### src/rtl/sipo_rx_pkg.sv
// ============================================================================
// sipo_rx_pkg : constants and types shared by the 4-bit serial link endpoints
// Revision    : 1.0  initial release
// ============================================================================
`default_nettype none

package sipo_rx_pkg;

  // Bit-order encoding, shared with the PISO transmitter.
  localparam int SIPO_MSB_FIRST = 1;
  localparam int SIPO_LSB_FIRST = 0;

  // Default link word width.
  localparam int LINK_W = 4;

  // Receiver framing state. IDLE means the bit counter is at zero.
  typedef enum logic [0:0] {
    ST_IDLE  = 1'b0,
    ST_SHIFT = 1'b1
  } sipo_state_e;

endpackage : sipo_rx_pkg

`default_nettype wire

### src/rtl/sipo_rx_if.sv
// ============================================================================
// sipo_rx_if : serial input and parallel valid/ready output of sipo_rx
// Revision   : 1.0  initial release
// ============================================================================
`default_nettype none

interface sipo_rx_if
  import sipo_rx_pkg::*;
#(
  parameter int WIDTH = LINK_W
) ();

  logic             in;
  logic             in_valid;
  logic             sync;
  logic [WIDTH-1:0] out;
  logic             out_valid;
  logic             out_ready;
  logic             overrun;
  logic             clr_ovr;
  logic             busy;

  // Upstream link driver and parallel consumer.
  modport master (
    output in,
    output in_valid,
    output sync,
    output out_ready,
    output clr_ovr,
    input  out,
    input  out_valid,
    input  overrun,
    input  busy
  );

  // The deserializer itself.
  modport slave (
    input  in,
    input  in_valid,
    input  sync,
    input  out_ready,
    input  clr_ovr,
    output out,
    output out_valid,
    output overrun,
    output busy
  );

endinterface : sipo_rx_if

`default_nettype wire

### src/rtl/sipo_rx_outreg.sv
// ============================================================================
// sipo_outreg : one-entry valid/ready holding register with sticky overrun
// Revision    : 1.0  initial release
// ============================================================================
`default_nettype none

module sipo_outreg #(
  parameter int WIDTH = 4
) (
  input  logic             clk,
  input  logic             rst,
  input  logic [WIDTH-1:0] word,
  input  logic             word_valid,
  input  logic             out_ready,
  input  logic             clr_ovr,
  output logic [WIDTH-1:0] out,
  output logic             out_valid,
  output logic             overrun
);

  logic consume;
  logic load;
  logic drop;

  // A full register can still take a new word if it is drained the same cycle.
  assign consume = out_valid & out_ready;
  assign load    = word_valid & (~out_valid | out_ready);
  assign drop    = word_valid & ~load;

  always_ff @(posedge clk) begin
    if (rst) begin
      out       <= '0;
      out_valid <= 1'b0;
      overrun   <= 1'b0;
    end else begin
      if (load) begin
        out       <= word;
        out_valid <= 1'b1;
      end else if (consume) begin
        out_valid <= 1'b0;
      end

      // Set has priority over clear.
      if (drop) begin
        overrun <= 1'b1;
      end else if (clr_ovr) begin
        overrun <= 1'b0;
      end
    end
  end

endmodule : sipo_outreg

`default_nettype wire

### src/rtl/sipo_rx.sv
// ============================================================================
// sipo_rx : serial-in parallel-out deserializer, receive end of the PISO link
// Revision: 1.0  initial release
// ============================================================================
`default_nettype none

module sipo_rx
  import sipo_rx_pkg::*;
#(
  parameter int WIDTH     = LINK_W,          // must be >= 2
  parameter int MSB_FIRST = SIPO_MSB_FIRST
) (
  input  logic     clk,
  input  logic     rst,
  sipo_rx_if.slave bus
);

  localparam int            CW        = $clog2(WIDTH);
  localparam logic [CW-1:0] CNT_LAST  = CW'(WIDTH - 1);
  localparam logic [CW-1:0] CNT_ONE   = CW'(1);

  sipo_state_e      state;
  logic [CW-1:0]    cnt;
  logic [CW-1:0]    cnt_nxt;
  logic [WIDTH-1:0] sh;
  logic [WIDTH-1:0] sh_shifted;
  logic [WIDTH-1:0] sh_nxt;
  logic             last_bit;
  logic             word_done;

  generate
    if (MSB_FIRST == SIPO_MSB_FIRST) begin : g_msb_first
      assign sh_shifted = {sh[WIDTH-2:0], bus.in};
    end else begin : g_lsb_first
      assign sh_shifted = {bus.in, sh[WIDTH-1:1]};
    end
  endgenerate

  assign last_bit = (cnt == CNT_LAST);

  always_comb begin
    cnt_nxt   = cnt;
    sh_nxt    = sh;
    word_done = 1'b0;

    if (bus.in_valid) begin
      sh_nxt = sh_shifted;
    end

    // sync realigns the frame; a bit arriving with it starts the new word.
    if (bus.sync) begin
      cnt_nxt = bus.in_valid ? CNT_ONE : '0;
    end else if (bus.in_valid) begin
      if (last_bit) begin
        cnt_nxt   = '0;
        word_done = 1'b1;
      end else begin
        cnt_nxt = cnt + CNT_ONE;
      end
    end
  end

  always_ff @(posedge clk) begin
    if (rst) begin
      state <= ST_IDLE;
      cnt   <= '0;
      sh    <= '0;
    end else begin
      cnt <= cnt_nxt;
      sh  <= sh_nxt;
      case (state)
        ST_IDLE: begin
          if (cnt_nxt != '0) begin
            state <= ST_SHIFT;
          end
        end
        ST_SHIFT: begin
          if (cnt_nxt == '0) begin
            state <= ST_IDLE;
          end
        end
        default: begin
          state <= ST_IDLE;
        end
      endcase
    end
  end

  assign bus.busy = (state == ST_SHIFT);

  sipo_outreg #(
    .WIDTH (WIDTH)
  ) u_outreg (
    .clk        (clk),
    .rst        (rst),
    .word       (sh_shifted),
    .word_valid (word_done),
    .out_ready  (bus.out_ready),
    .clr_ovr    (bus.clr_ovr),
    .out        (bus.out),
    .out_valid  (bus.out_valid),
    .overrun    (bus.overrun)
  );

endmodule : sipo_rx

`default_nettype wire
### src/flat_wrapper.sv
// flat-port wrapper written by rule: the top's interface ports become plain ports
module sipo_rx_flat import sipo_rx_pkg::*;
#(
  parameter int WIDTH     = LINK_W,                         
  parameter int MSB_FIRST = SIPO_MSB_FIRST
)
  (clk, rst, bus_in, bus_in_valid, bus_sync, bus_out_ready, bus_clr_ovr, bus_out, bus_out_valid, bus_overrun, bus_busy);
  sipo_rx_if #(.WIDTH(WIDTH)) bus_i ();
  input  logic clk;
  input  logic rst;
  input wire logic [$bits(bus_i.in)-1:0] bus_in;
  input wire logic [$bits(bus_i.in_valid)-1:0] bus_in_valid;
  input wire logic [$bits(bus_i.sync)-1:0] bus_sync;
  input wire logic [$bits(bus_i.out_ready)-1:0] bus_out_ready;
  input wire logic [$bits(bus_i.clr_ovr)-1:0] bus_clr_ovr;
  output wire logic [$bits(bus_i.out)-1:0] bus_out;
  output wire logic [$bits(bus_i.out_valid)-1:0] bus_out_valid;
  output wire logic [$bits(bus_i.overrun)-1:0] bus_overrun;
  output wire logic [$bits(bus_i.busy)-1:0] bus_busy;
  assign bus_i.in = bus_in;
  assign bus_i.in_valid = bus_in_valid;
  assign bus_i.sync = bus_sync;
  assign bus_i.out_ready = bus_out_ready;
  assign bus_i.clr_ovr = bus_clr_ovr;
  assign bus_out = bus_i.out;
  assign bus_out_valid = bus_i.out_valid;
  assign bus_overrun = bus_i.overrun;
  assign bus_busy = bus_i.busy;
  sipo_rx #(.WIDTH(WIDTH), .MSB_FIRST(MSB_FIRST)) u_core (.clk(clk), .rst(rst), .bus(bus_i));
endmodule
### config.mk
export PLATFORM = asap7
export DESIGN_NAME = sipo_rx_flat
export DESIGN_NICKNAME = d
export VERILOG_FILES = /design/src/rtl/sipo_rx_pkg.sv /design/src/rtl/sipo_rx_if.sv /design/src/rtl/sipo_rx_outreg.sv /design/src/rtl/sipo_rx.sv /design/src/flat_wrapper.sv
export SDC_FILE = /design/constraint.sdc
export NUM_CORES = 1
export LEC_CHECK = 0
export BUFFER_PORTS_ARGS = -buffer_cell BUFx2_ASAP7_75t_R
export CAP_MARGIN = 30
export CORE_AREA = 1.5 1.5 5.6 5.8
export CORNER = BC
export DETAILED_ROUTE_END_ITERATION = 7
export DIE_AREA = 0 0 7.1 7.3
export HOLD_SLACK_MARGIN = 5.0
export PLACE_DENSITY = 0.71
export SYNTH_ARGS = -nofsm -noshare
export SYNTH_HDL_FRONTEND = slang
export SYNTH_SLANG_ARGS = --single-unit
### constraint.sdc
# times in ps, capacitances in fF
create_clock -name clk -period 140 [get_ports clk]
set_input_delay 28 -clock clk [delete_from_list [all_inputs] [get_ports clk]]
set_output_delay 28 -clock clk [all_outputs]
set_load 1 [all_outputs]
# Yosys cells after proc, flatten, opt, wreduce, memory -nomap -nowiden
# Cells that the tools add are included.
[op_classes]
n_addsub = 1
n_eq_ne = 1
n_mux = 14
bitwise_logic = 7
n_reduce_logical = 4
[op_table]
columns = ["op", "n"]
rows = [
  ["1-bit 2-to-1 mux", 10],
  ["2-bit 2-to-1 mux", 3],
  ["2-bit nonzero test", 3],
  ["1-bit AND", 3],
  ["1-bit NOT", 3],
  ["2-bit by 1-bit adder with 2-bit output, second input constant", 1],
  ["2-bit == test, second input constant", 1],
  ["2-bit zero test", 1],
  ["1-bit case mux with 2 select lines", 1],
  ["1-bit OR", 1],
]
[totals]
ff_bits = 12
input_bits = 7

# Depth between registers and ports, before layout
# Gate-level depths: netlist (run 1).
[logic_depth]
word_depth = 8
ltp_mapped = 3
mapped_depth_nobuf = 3

# By module
# A second synthesis (run 1) with hierarchy kept.
[hier_totals]
cells_unflattened = 57
area_unflattened_um2 = 7.305
[modules_own_cells]
columns = ["mod", "n_inst", "cells_each", "area_per_inst_um2", "seq_area_each_um2"]
rows = [
  ["sipo_rx", 1, 29, 3.776, 1.750],
  ["sipo_outreg", 1, 28, 3.528, 1.750],
]

# Least setup slack after synthesis (run 1)
# Ideal clock, no wire load.
[synth_timing]
path_kind = "flip-flop to flip-flop"
startpoint = "register u_core.u_outreg.out_valid"
endpoint = "register u_core.u_outreg.out[0]"
t_arrival_ps = 114.8
t_required_ps = 126.3
slack_ps = 11.6
path_stages_with_launch = 4
path_buffers = 0
synth_period_minus_slack_ps = 128.4
path_cell_list = "DFFHQNx1 -> NOR2x2 -> OR5x1 -> AOI221x1"
[synth_via]
elab_chain_len = 3
[synth_lines]
columns = ["element", "line", "rtl"]
rows = [
  ["start: declaration", "sipo_rx_outreg.sv:17", "output logic out_valid,"],
  ["start signal: assignment", "sipo_rx_outreg.sv:33", "out_valid <= 1'b0;"],
  ["start signal: assignment", "sipo_rx_outreg.sv:38", "out_valid <= 1'b1;"],
  ["start signal: assignment", "sipo_rx_outreg.sv:40", "out_valid <= 1'b0;"],
  ["1-bit NOT", "sipo_rx_outreg.sv:27", "assign load = word_valid & (~out_valid | out_ready);"],
  ["1-bit OR", "sipo_rx_outreg.sv:27", ""],
  ["1-bit AND", "sipo_rx_outreg.sv:27", ""],
  ["end signal: assignment", "sipo_rx_outreg.sv:37", "out <= word;"],
  ["end: declaration", "sipo_rx_outreg.sv:16", "output logic [WIDTH-1:0] out,"],
]
# Every way passes these cells.
# A chain may end at the register's enable or synchronous reset.

# Final worst setup path (run 1)
[layout_timing]
startpoint = "register u_core.u_outreg.out_valid"
endpoint = "register u_core.u_outreg.out[2]"
# The elaborated chain is that of the path after synthesis.

==> results of run 1 <==
==> synthesized netlist by cell type <==
cell and count:
OA211x2 3, AOI221x1 4, AO32x1 1, INVx1 10, OR2x2 1, OR3x1 1, AND2x2 4, INVx4 1
OAI21x1 1, BUFx2 1, XNOR2x2 1, NOR2x1 4, AND4x1 1, AND3x1 2, NAND2x1 3, DFFHQNx1 12
OA21x2 2, OR5x1 1, NOR2x2 1
==> metal layers <==
metal / track usage [%] / vias up / share of wire (%)
M1: - / 217 / -
M2: 6.62 / 237 / 41
M3: 6.12 / 24 / 44
M4: 0.811 / 10 / 3.9
M5: 3.22 / 0 / 9.3
M6: 0 / 0 / 0
M7: 0 / - / 0
==> worst max-delay path by stage <==
stage | startpoint | depth (start not counted) | end | slack [ps]
2_1_floorplan | u_core.u_outreg.out_valid | 3 | u_core.u_outreg.out[0] | 12
3_3_place_gp | bus_in_valid | 4 | u_core.u_outreg.out[2] | 11
3_5_place_dp | bus_in_valid | 4 | u_core.u_outreg.out[2] | 10
4_1_cts | u_core.u_outreg.out_valid | 3 | u_core.u_outreg.out[2] | 8
5_1_grt | u_core.u_outreg.out_valid | 3 | u_core.u_outreg.out[1] | 3
6_report | u_core.u_outreg.out_valid | 3 | u_core.u_outreg.out[2] | 8
==> registers in the layout, summed over array words and instances, names as in the netlist <==
register / cells
u_core.bus.busy: 1
u_core.u_outreg.out_valid: 1
u_core.u_outreg.overrun: 1
u_core.sh: 3
u_core.u_outreg.out: 4
u_core.cnt: 2
==> area by class of cell <==
class / instances / area (µm²)
clock buffer: 4 / 0.335
fill: 95 / 6.60
inverter: 11 / 0.525
multi-input combinational: 30 / 3.44
sequential: 12 / 3.50
tap: 30 / 0.875
timing repair buffer: 15 / 1.12
==> kinds of logic (layout without fill, tap and decap cells) <==
family / after synthesis / after routing
flip-flops: 12 / 12
buffers and inverters: 12 / 30
AND/OR/NAND/NOR: 18 / 18
AO/OA/AOI/OAI: 11 / 11
XOR/XNOR: 1 / 1
==> worst max-delay path, delay by kind of cell (launching register included) <==
kind,cells,cell delay (ps)
simple gates,2,57
compound gates,1,15
flops,1,48
==> power by group <==
part / leakage, nW / internal, mW / total (mW) / switching [mW]
Sequential: 1.96 / 0.134 / 0.137 / 0.00308
Clock: 0.217 / 0.0460 / 0.0916 / 0.0456
Combinational: 3.31 / 0.0148 / 0.0290 / 0.0142
Total: 5.48 / 0.195 / 0.258 / 0.0629
==> per-stage QoR <==
| stage | cells | area (µm²) | power [mW] | utilization (%) |
|---|---|---|---|---|
| floorplan | 54 | 7.54 | 0.161 | - |
| global placement | 98 | 9.46 | 0.171 | 57.7 |
| detailed placement | 98 | 9.46 | 0.171 | 57.7 |
| CTS | 102 | 9.80 | 0.259 | 59.7 |
| global route | 102 | 9.80 | 0.264 | 59.7 |
| finish | 102 | 9.80 | 0.258 | 59.7 |
==> results_dict.tcl, run 1 <==
set metrics [dict create \
    rsz0062_at_grt "no" \
    hold_violations 0 \
    drv_slew 0 \
    hold_path_class "primary input to register" \
    power_leakage_nw 5.48 \
    critPathLaunchType "register" \
    synth-seq-cells 12 \
    yosysUniqueCellTypes 19 \
    vias_per_cell 4.78 \
    slew_headroom_pct 89.3 \
    setup_violations 0 \
    postCtsSetupRepairBufs 0 \
    wire_per_inst_um 1.26 \
    h-tree-depth 1 \
    area_delta_synth_final_pct 30.0 \
    track_usage_pct 3.39 \
    insertedDiodeCount 0 \
    hold-path-cell-count 2 \
    hold_ws_ps 10.5 \
    die_x_um 7.10 \
    reg2regPathDepth 3 \
    power_density_nw_per_um2 26300 \
    gp_congestion 0.490 \
    crit_slowest_cell "DFFHQNx1" \
    cts_resized 0 \
    path_class "register to register" \
    netlist_top_cells_area "DFFHQNx1 (46%), AOI221x1 (11%), INVx1 (5.8%)" \
    finalCritPeriodShare_pct 94.0 \
    syn_area_um2 7.54 \
    io_pins 14 \
    worst_path_largest_cell_delay_ps 48 \
    grt_pass1_vias 515 \
    drive_above_1_share_pct 44.4 \
    yosysTopAreaCellShare_pct 46.4 \
    synthCells 54 \
    cts_hold_buf 0 \
    crit_path_max_fanout 4 \
    synth_top_cell_by_area "DFFHQNx1" \
    clk_pin_slew_ps 17 \
    wl_m2_um 53 \
    hp-start "rst" \
    first_pass_iters 3 \
    dieArea_um2 51.8 \
    yosys.area_share.adder_pct 0 \
    synth-compound-area-share_pct 21.3 \
    setup_ws_ps 8.40 \
    synth_fp_nets 61 \
    clock.fmax_ghz 7.60 \
    status "complete, no violations" \
    synth-seq-area-share_pct 46.4 \
    final.setup.tns_ps 0 \
    tightest_slew_ps 34.2 \
    cts-buffers-inserted 3 \
    cap_viol_max_count 0 \
    r2r_slack_ps 8 \
    synth_simple_gate_area_share_pct 22.2 \
    vdd_ir_drop_max_v 0.00624 \
    timing.rr.end "u_core.u_outreg.out[2]" \
    period_needed_ps 132 \
    syn_avg_cell_area_um2 0.140 \
    grt_max_degree 9 \
    wl_m3_um 57 \
    clk_latency_ps 30 \
    start_util_pct 46.0 \
    mostFrequentLayoutCells "BUFx2 (16), DFFHQNx1 (12), INVx1 (10)" \
    min_delay_worst_endpoint "u_core.u_outreg.out[3]" \
    cp_data_required_time_ps 160 \
    post-place-ws_ps 10.0 \
    synth_comb_area_leader "simple AND/OR/NAND/NOR gates" \
    detail-route-antenna-nets 0 \
    ctsLongestPathBuffers 2 \
    drc 0 \
    nNetsFinal 80 \
    coreArea_um2 16.4 \
    die_h_um 7.30 \
    cp-end-kind "register" \
    worstPathArrival_ps 151 \
    root_buffer "BUFx2" \
    wl_m4_um 5 \
    skew_ps 1.65 \
    numClockSinks 12 \
    vias 488 \
    rows 15 \
    synth-xor-area-share_pct 2.13 \
    grt_pass1_wl_um 212 \
    ys_warn_count 1 \
    r2r_start "u_core.u_outreg.out_valid" \
    cts_tree "done" \
    drt_first_iter_violations 17 \
    final_common_cell "BUFx2" \
    cp_cell_sequence "NOR2x2, OR5x1, AOI221x1" \
    overflow 0 \
    dp.final_hpwl_um 108 \
    portBuffers 13 \
    totalWireLength_um 129 \
]
Power figures use the tool's default switching activity.
==> inputs of run 2 (changes only) <==
--- a/config.mk
+++ b/config.mk
@@ -11,2 +11,3 @@
 export CORNER = BC
+export CTS_CLUSTER_DIAMETER = 5
 export DETAILED_ROUTE_END_ITERATION = 7
@@ -14,3 +15,3 @@
 export HOLD_SLACK_MARGIN = 5.0
-export PLACE_DENSITY = 0.71
+export PLACE_DENSITY = 0.7
 export SYNTH_ARGS = -nofsm -noshare
==> constraint.sdc (replaced) <==
# times in ps, capacitances in fF
create_clock -name clk -period 140 [get_ports clk]
set_input_delay 14 -clock clk [delete_from_list [all_inputs] [get_ports clk]]
set_output_delay 14 -clock clk [all_outputs]
set_load 1 [all_outputs]
==> run 2 against run 1 <==
Clock-buffer cell count shrank 1; via count grew 4.5%; clock power shrank 25%; utilization shrank 0.44 points; largest cell class unchanged; critical endpoint is now u_core.u_outreg.out[1]; design area shrank 0.74%; power shrank 8.5%; register-to-register slack lost 2 ps; highest routed layer unchanged.
==> results_dict.tcl, run 2 (synthesis results as in run 1) <==
set metrics [dict create \
    status "complete, no violations" \
    seqPwrFrac_pct 58.6 \
    gp_congestion 0.481 \
    grt_pass1_vias 470 \
    drive_above_1_share_pct 44.4 \
    rows 15 \
    cts_resized 0 \
    portBuffers 13 \
    overflow 0 \
    mostFrequentLayoutCells "BUFx2 (19), DFFHQNx1 (12), INVx1 (10)" \
    wl_m2_um 51 \
    first_pass_iters 2 \
    hold_violations 0 \
    cts_tree "done" \
    crit_path_max_fanout 4 \
    top_register "u_core.u_outreg.out" \
    cts-buffers-inserted 3 \
    power_leakage_nw 5.33 \
    final.setup.tns_ps 0 \
    rsz0062_at_grt "no" \
    power_density_nw_per_um2 24200 \
    root_buffer "BUFx2" \
    cp-end-kind "register" \
    final_common_cell "BUFx2" \
    vias_per_cell 5.00 \
    dp.final_hpwl_um 96.7 \
    area_delta_synth_final_pct 29.0 \
    drc 0 \
    skew_ps 1.36 \
    hold_path_class "primary input to register" \
    p_int_uw 178 \
    postCtsSetupRepairBufs 0 \
    insertedDiodeCount 0 \
    vias 510 \
    grt_max_degree 9 \
    path_class "register to register" \
    slew_headroom_pct 89.6 \
    p_sw_share_pct 24.3 \
    setup_violations 0 \
    top_regs "u_core.u_outreg.out: 4 flops, u_core.sh: 3 flops, u_core.cnt: 2 flops" \
    fillers 97 \
    h-tree-depth 1 \
    start_util_pct 46.0 \
    wire_per_inst_um 1.15 \
    vdd_ir_drop_max_v 0.00453 \
    tightest_slew_ps 33.4 \
    power_frac_clock_pct 29.3 \
    cap_viol_max_count 0 \
    power_uw 236 \
    die_x_um 7.10 \
    nNetsFinal 81 \
    p_switching_uw 57.3 \
    track_usage_pct 3.13 \
    pwr-share-comb_pct 12.2 \
    wl_m4_um 8 \
    wl_m3_um 46 \
    clk_latency_ps 29 \
    cp_data_required_time_ps 159 \
    io_pins 14 \
    hold_ws_ps 5.89 \
    drt_first_iter_violations 15 \
    critPathLaunchType "register" \
    period_needed_ps 134 \
    coreArea_um2 16.4 \
    die_h_um 7.30 \
    finalCritPeriodShare_pct 95.5 \
    largest_reg_flops 4 \
    clock.fmax_ghz 7.48 \
    worstPathArrival_ps 153 \
    grt_pass1_wl_um 191 \
    clk_pin_slew_ps 15 \
    dieArea_um2 51.8 \
    detail-route-antenna-nets 0 \
    totalWireLength_um 117 \
    drv_slew 0 \
    ctsLongestPathBuffers 2 \
    numClockSinks 12 \
]
run 2: cell count changes in the layout (fill, tap and decap cells not counted):
cell | previous run | this run
BUFx3 | 2 | 0
BUFx4f | 1 | 0
BUFx2 | 16 | 19
run 2: final timing paths:
kind / end / cells after the start / slack [ps] / from
hold reg to reg: u_core.u_outreg.out[1] / 1 / 42 / u_core.u_outreg.out[1]
hold / removal: u_core.cnt[1] / 3 / 6 / bus_sync
setup / recovery: u_core.u_outreg.out[1] / 3 / 6 / u_core.u_outreg.out_valid
setup reg to reg: u_core.u_outreg.out[1] / 3 / 6 / u_core.u_outreg.out_valid
run 2: final cells by class:
type                            count  area, µm²  share of cell area (%)
Tap cell                           30      0.875                    9.00
Multi-Input combinational cell     30       3.44                    35.4
Timing Repair Buffer               16       1.17                    12.0
Clock buffer                        3      0.219                    2.25
Inverter                           11      0.525                    5.40
Sequential cell                    12       3.50                    36.0
run 2: what timing repair did:
item / in CTS / in global routing
endpoints found under the hold margin: 5 / 0
hold buffers: 3 / 0
endpoints found under the setup margin: 0 / 0
run 2: critical path, stage by stage (launching register included):
cell	delay, ps
DFFHQNx1	47
NOR2x2	15
OR5x1	45
AOI221x1	15
run 2: per-layer routing:
layer | up-vias | GRT usage [%] | part of all wire [%]
M6 | 0 | 0 | 0
M3 | 27 | 4.73 | 39
M4 | 9 | 1.05 | 6.8
M1 | 218 | - | -
M7 | - | 0 | 0
M5 | 0 | 3.65 | 9.4
M2 | 256 | 6.34 | 44
run 2: per-stage QoR:
step                      instance area [µm²]  utilization, %  setup WS, ps  cells
after global placement                   9.29            56.6          9.05     96
after CTS                                9.72            59.3          6.12    102
after detailed placement                 9.29            56.6          7.74     96
after global routing                     9.72            59.3          4.07    102
final                                    9.72            59.3          6.27    102
after floorplan                          7.54               -          11.6     54
run 2: power by group through the flow:
stage	logic (mW)	clock network, mW	registers, mW
floorplan	0.0187	0	0.142
global placement	0.0268	0	0.142
detailed placement	0.0269	0	0.142
CTS	0.0288	0.0700	0.138
global route	0.0300	0.0736	0.138
finish	0.0287	0.0690	0.138
==> inputs of run 3 (changes only) <==
clock period = 145 ps   (was 140 ps; I/O delays follow)
==> run 3 against run 2 <==
Power shrank 3.6%; design area is the same; critical path depth unchanged; clock skew grew 0.22 ps; first-iteration DRC count shrank 47%; sequential share of layout area is the same; non-clock buffer count is the same; worst hold slack gained 1.2 ps; via count is 1.2% lower; utilization is the same; critical path type unchanged; largest power group unchanged.
==> results_dict.tcl, run 3 (synthesis results as in run 1) <==
set metrics [dict create \
    cts-buffers-inserted 3 \
    nNetsFinal 81 \
    p_sw_share_pct 24.2 \
    largest_reg_flops 4 \
    drv_slew 0 \
    die_h_um 7.30 \
    cts_tree "done" \
    power_density_nw_per_um2 23400 \
    start_util_pct 46.0 \
    post-place-ws_ps 12.7 \
    numClockSinks 12 \
    area_delta_synth_final_pct 29.0 \
    crit_slowest_cell "DFFHQNx1" \
    hold_path_class "primary input to register" \
    overflow 0 \
    final_util_pct 59.3 \
    h-tree-depth 1 \
    top_regs "u_core.u_outreg.out: 4 flops, u_core.sh: 3 flops, u_core.cnt: 2 flops" \
    p_int_uw 172 \
    drc 0 \
    io_pins 14 \
    pwr-share-comb_pct 12.2 \
    fillers 98 \
    final_common_cell "BUFx2" \
    insertedDiodeCount 0 \
    power_leakage_nw 5.33 \
    skew_ps 1.58 \
    postCtsSetupRepairBufs 0 \
    path_class "register to register" \
    finalCritPeriodShare_pct 91.9 \
    portBuffers 13 \
    regArea_um2 3.50 \
    worstPathArrival_ps 152 \
    detail-route-antenna-nets 0 \
    period_needed_ps 133 \
    slew_headroom_pct 89.7 \
    critPathLaunchType "register" \
    coreArea_um2 16.4 \
    drt_first_iter_violations 8 \
    cp_cell_sequence "NOR2x2, OR5x1, AOI221x1" \
    ctsLongestPathBuffers 2 \
    gp_congestion 0.480 \
    grt_pass1_wl_um 190 \
    grt_pass1_vias 487 \
    rsz0062_at_grt "no" \
    dp.final_hpwl_um 98.4 \
    clock.fmax_ghz 7.50 \
    wire_per_inst_um 1.13 \
    tightest_slew_ps 33.0 \
    setup_violations 0 \
    status "complete, no violations" \
    clk_latency_ps 29 \
    drive_above_1_share_pct 44.4 \
    vdd_ir_drop_max_v 0.00472 \
    hold_violations 0 \
    worst_path_largest_cell_delay_ps 47 \
    power_frac_clock_pct 29.2 \
    cp_data_required_time_ps 163 \
    grt_max_degree 9 \
    totalWireLength_um 115 \
    clk_pin_slew_ps 15 \
    seqPwrFrac_pct 58.7 \
    power_uw 227 \
    root_buffer "BUFx2" \
    rows 15 \
    setup_ws_ps 11.7 \
    mostFrequentLayoutCells "BUFx2 (19), DFFHQNx1 (12), INVx1 (10)" \
    p_switching_uw 54.9 \
    cap_viol_max_count 0 \
    track_usage_pct 3.02 \
    die_x_um 7.10 \
    crit_path_max_fanout 4 \
    cp-end-kind "register" \
    top_register "u_core.u_outreg.out" \
    multiInputGateArea_um2 3.44 \
    first_pass_iters 4 \
    dieArea_um2 51.8 \
    vias 504 \
    vias_per_cell 4.94 \
    final.setup.tns_ps 0 \
]
run 3: cell counts in the layout (fill, tap and decap cells not counted):
No cell type changed its count.
run 3: area by class of cell:
cell class                      instances  share of cell area, %
Sequential cell                        12                   36.0
Multi-Input combinational cell         30                   35.4
Timing Repair Buffer                   16                   12.0
Tap cell                               30                   9.00
Inverter                               11                   5.40
Clock buffer                            3                   2.25
run 3: path summary, 6_finish.rpt:
check,from,to,slack (ps),depth (start not counted)
min reg2reg,u_core.u_outreg.out[2],u_core.u_outreg.out[2],42,1
max,u_core.u_outreg.out_valid,u_core.u_outreg.out[2],12,3
min,bus_sync,u_core.cnt[1],7,3
max reg2reg,u_core.u_outreg.out_valid,u_core.u_outreg.out[2],12,3
run 3: stage by stage:
stage,hold WS [ps],std cells,instance area (µm²)
6_report,7.13,102,9.72
3_5_place_dp,31.2,96,9.29
3_3_place_gp,30.9,96,9.29
4_1_cts,6.27,102,9.72
5_1_grt,6.96,102,9.72
2_1_floorplan,21.7,54,7.54
run 3: timing repair:
item,CTS,global route
hold buffers,3,0
gates resized for setup,0,0
endpoints found under the hold margin,5,0
run 3: power by group through the flow:
stage / clock (mW) / combinational (mW) / sequential (mW)
after floorplan: 0 / 0.0181 / 0.137
after global placement: 0 / 0.0259 / 0.137
after detailed placement: 0 / 0.0260 / 0.137
after CTS: 0.0675 / 0.0279 / 0.133
after global routing: 0.0707 / 0.0289 / 0.133
final: 0.0662 / 0.0277 / 0.133
run 3: worst max-delay path: cells and delay by family, from the launching register on:
family | cells | cell delay, ps
AOI/OAI and AO/OA | 1 | 15
DFF | 1 | 47
and+or+nand+nor | 2 | 60
run 3: metal layers:
layer  part of all wire (%)  track usage [%]  routed length, µm
M2                       45             6.00                 52
M3                       41             5.17                 47
M4                      6.1            0.973                  7
M5                      7.0             2.88                  8
M6                        0                0                  0
M7                        0                0                  0
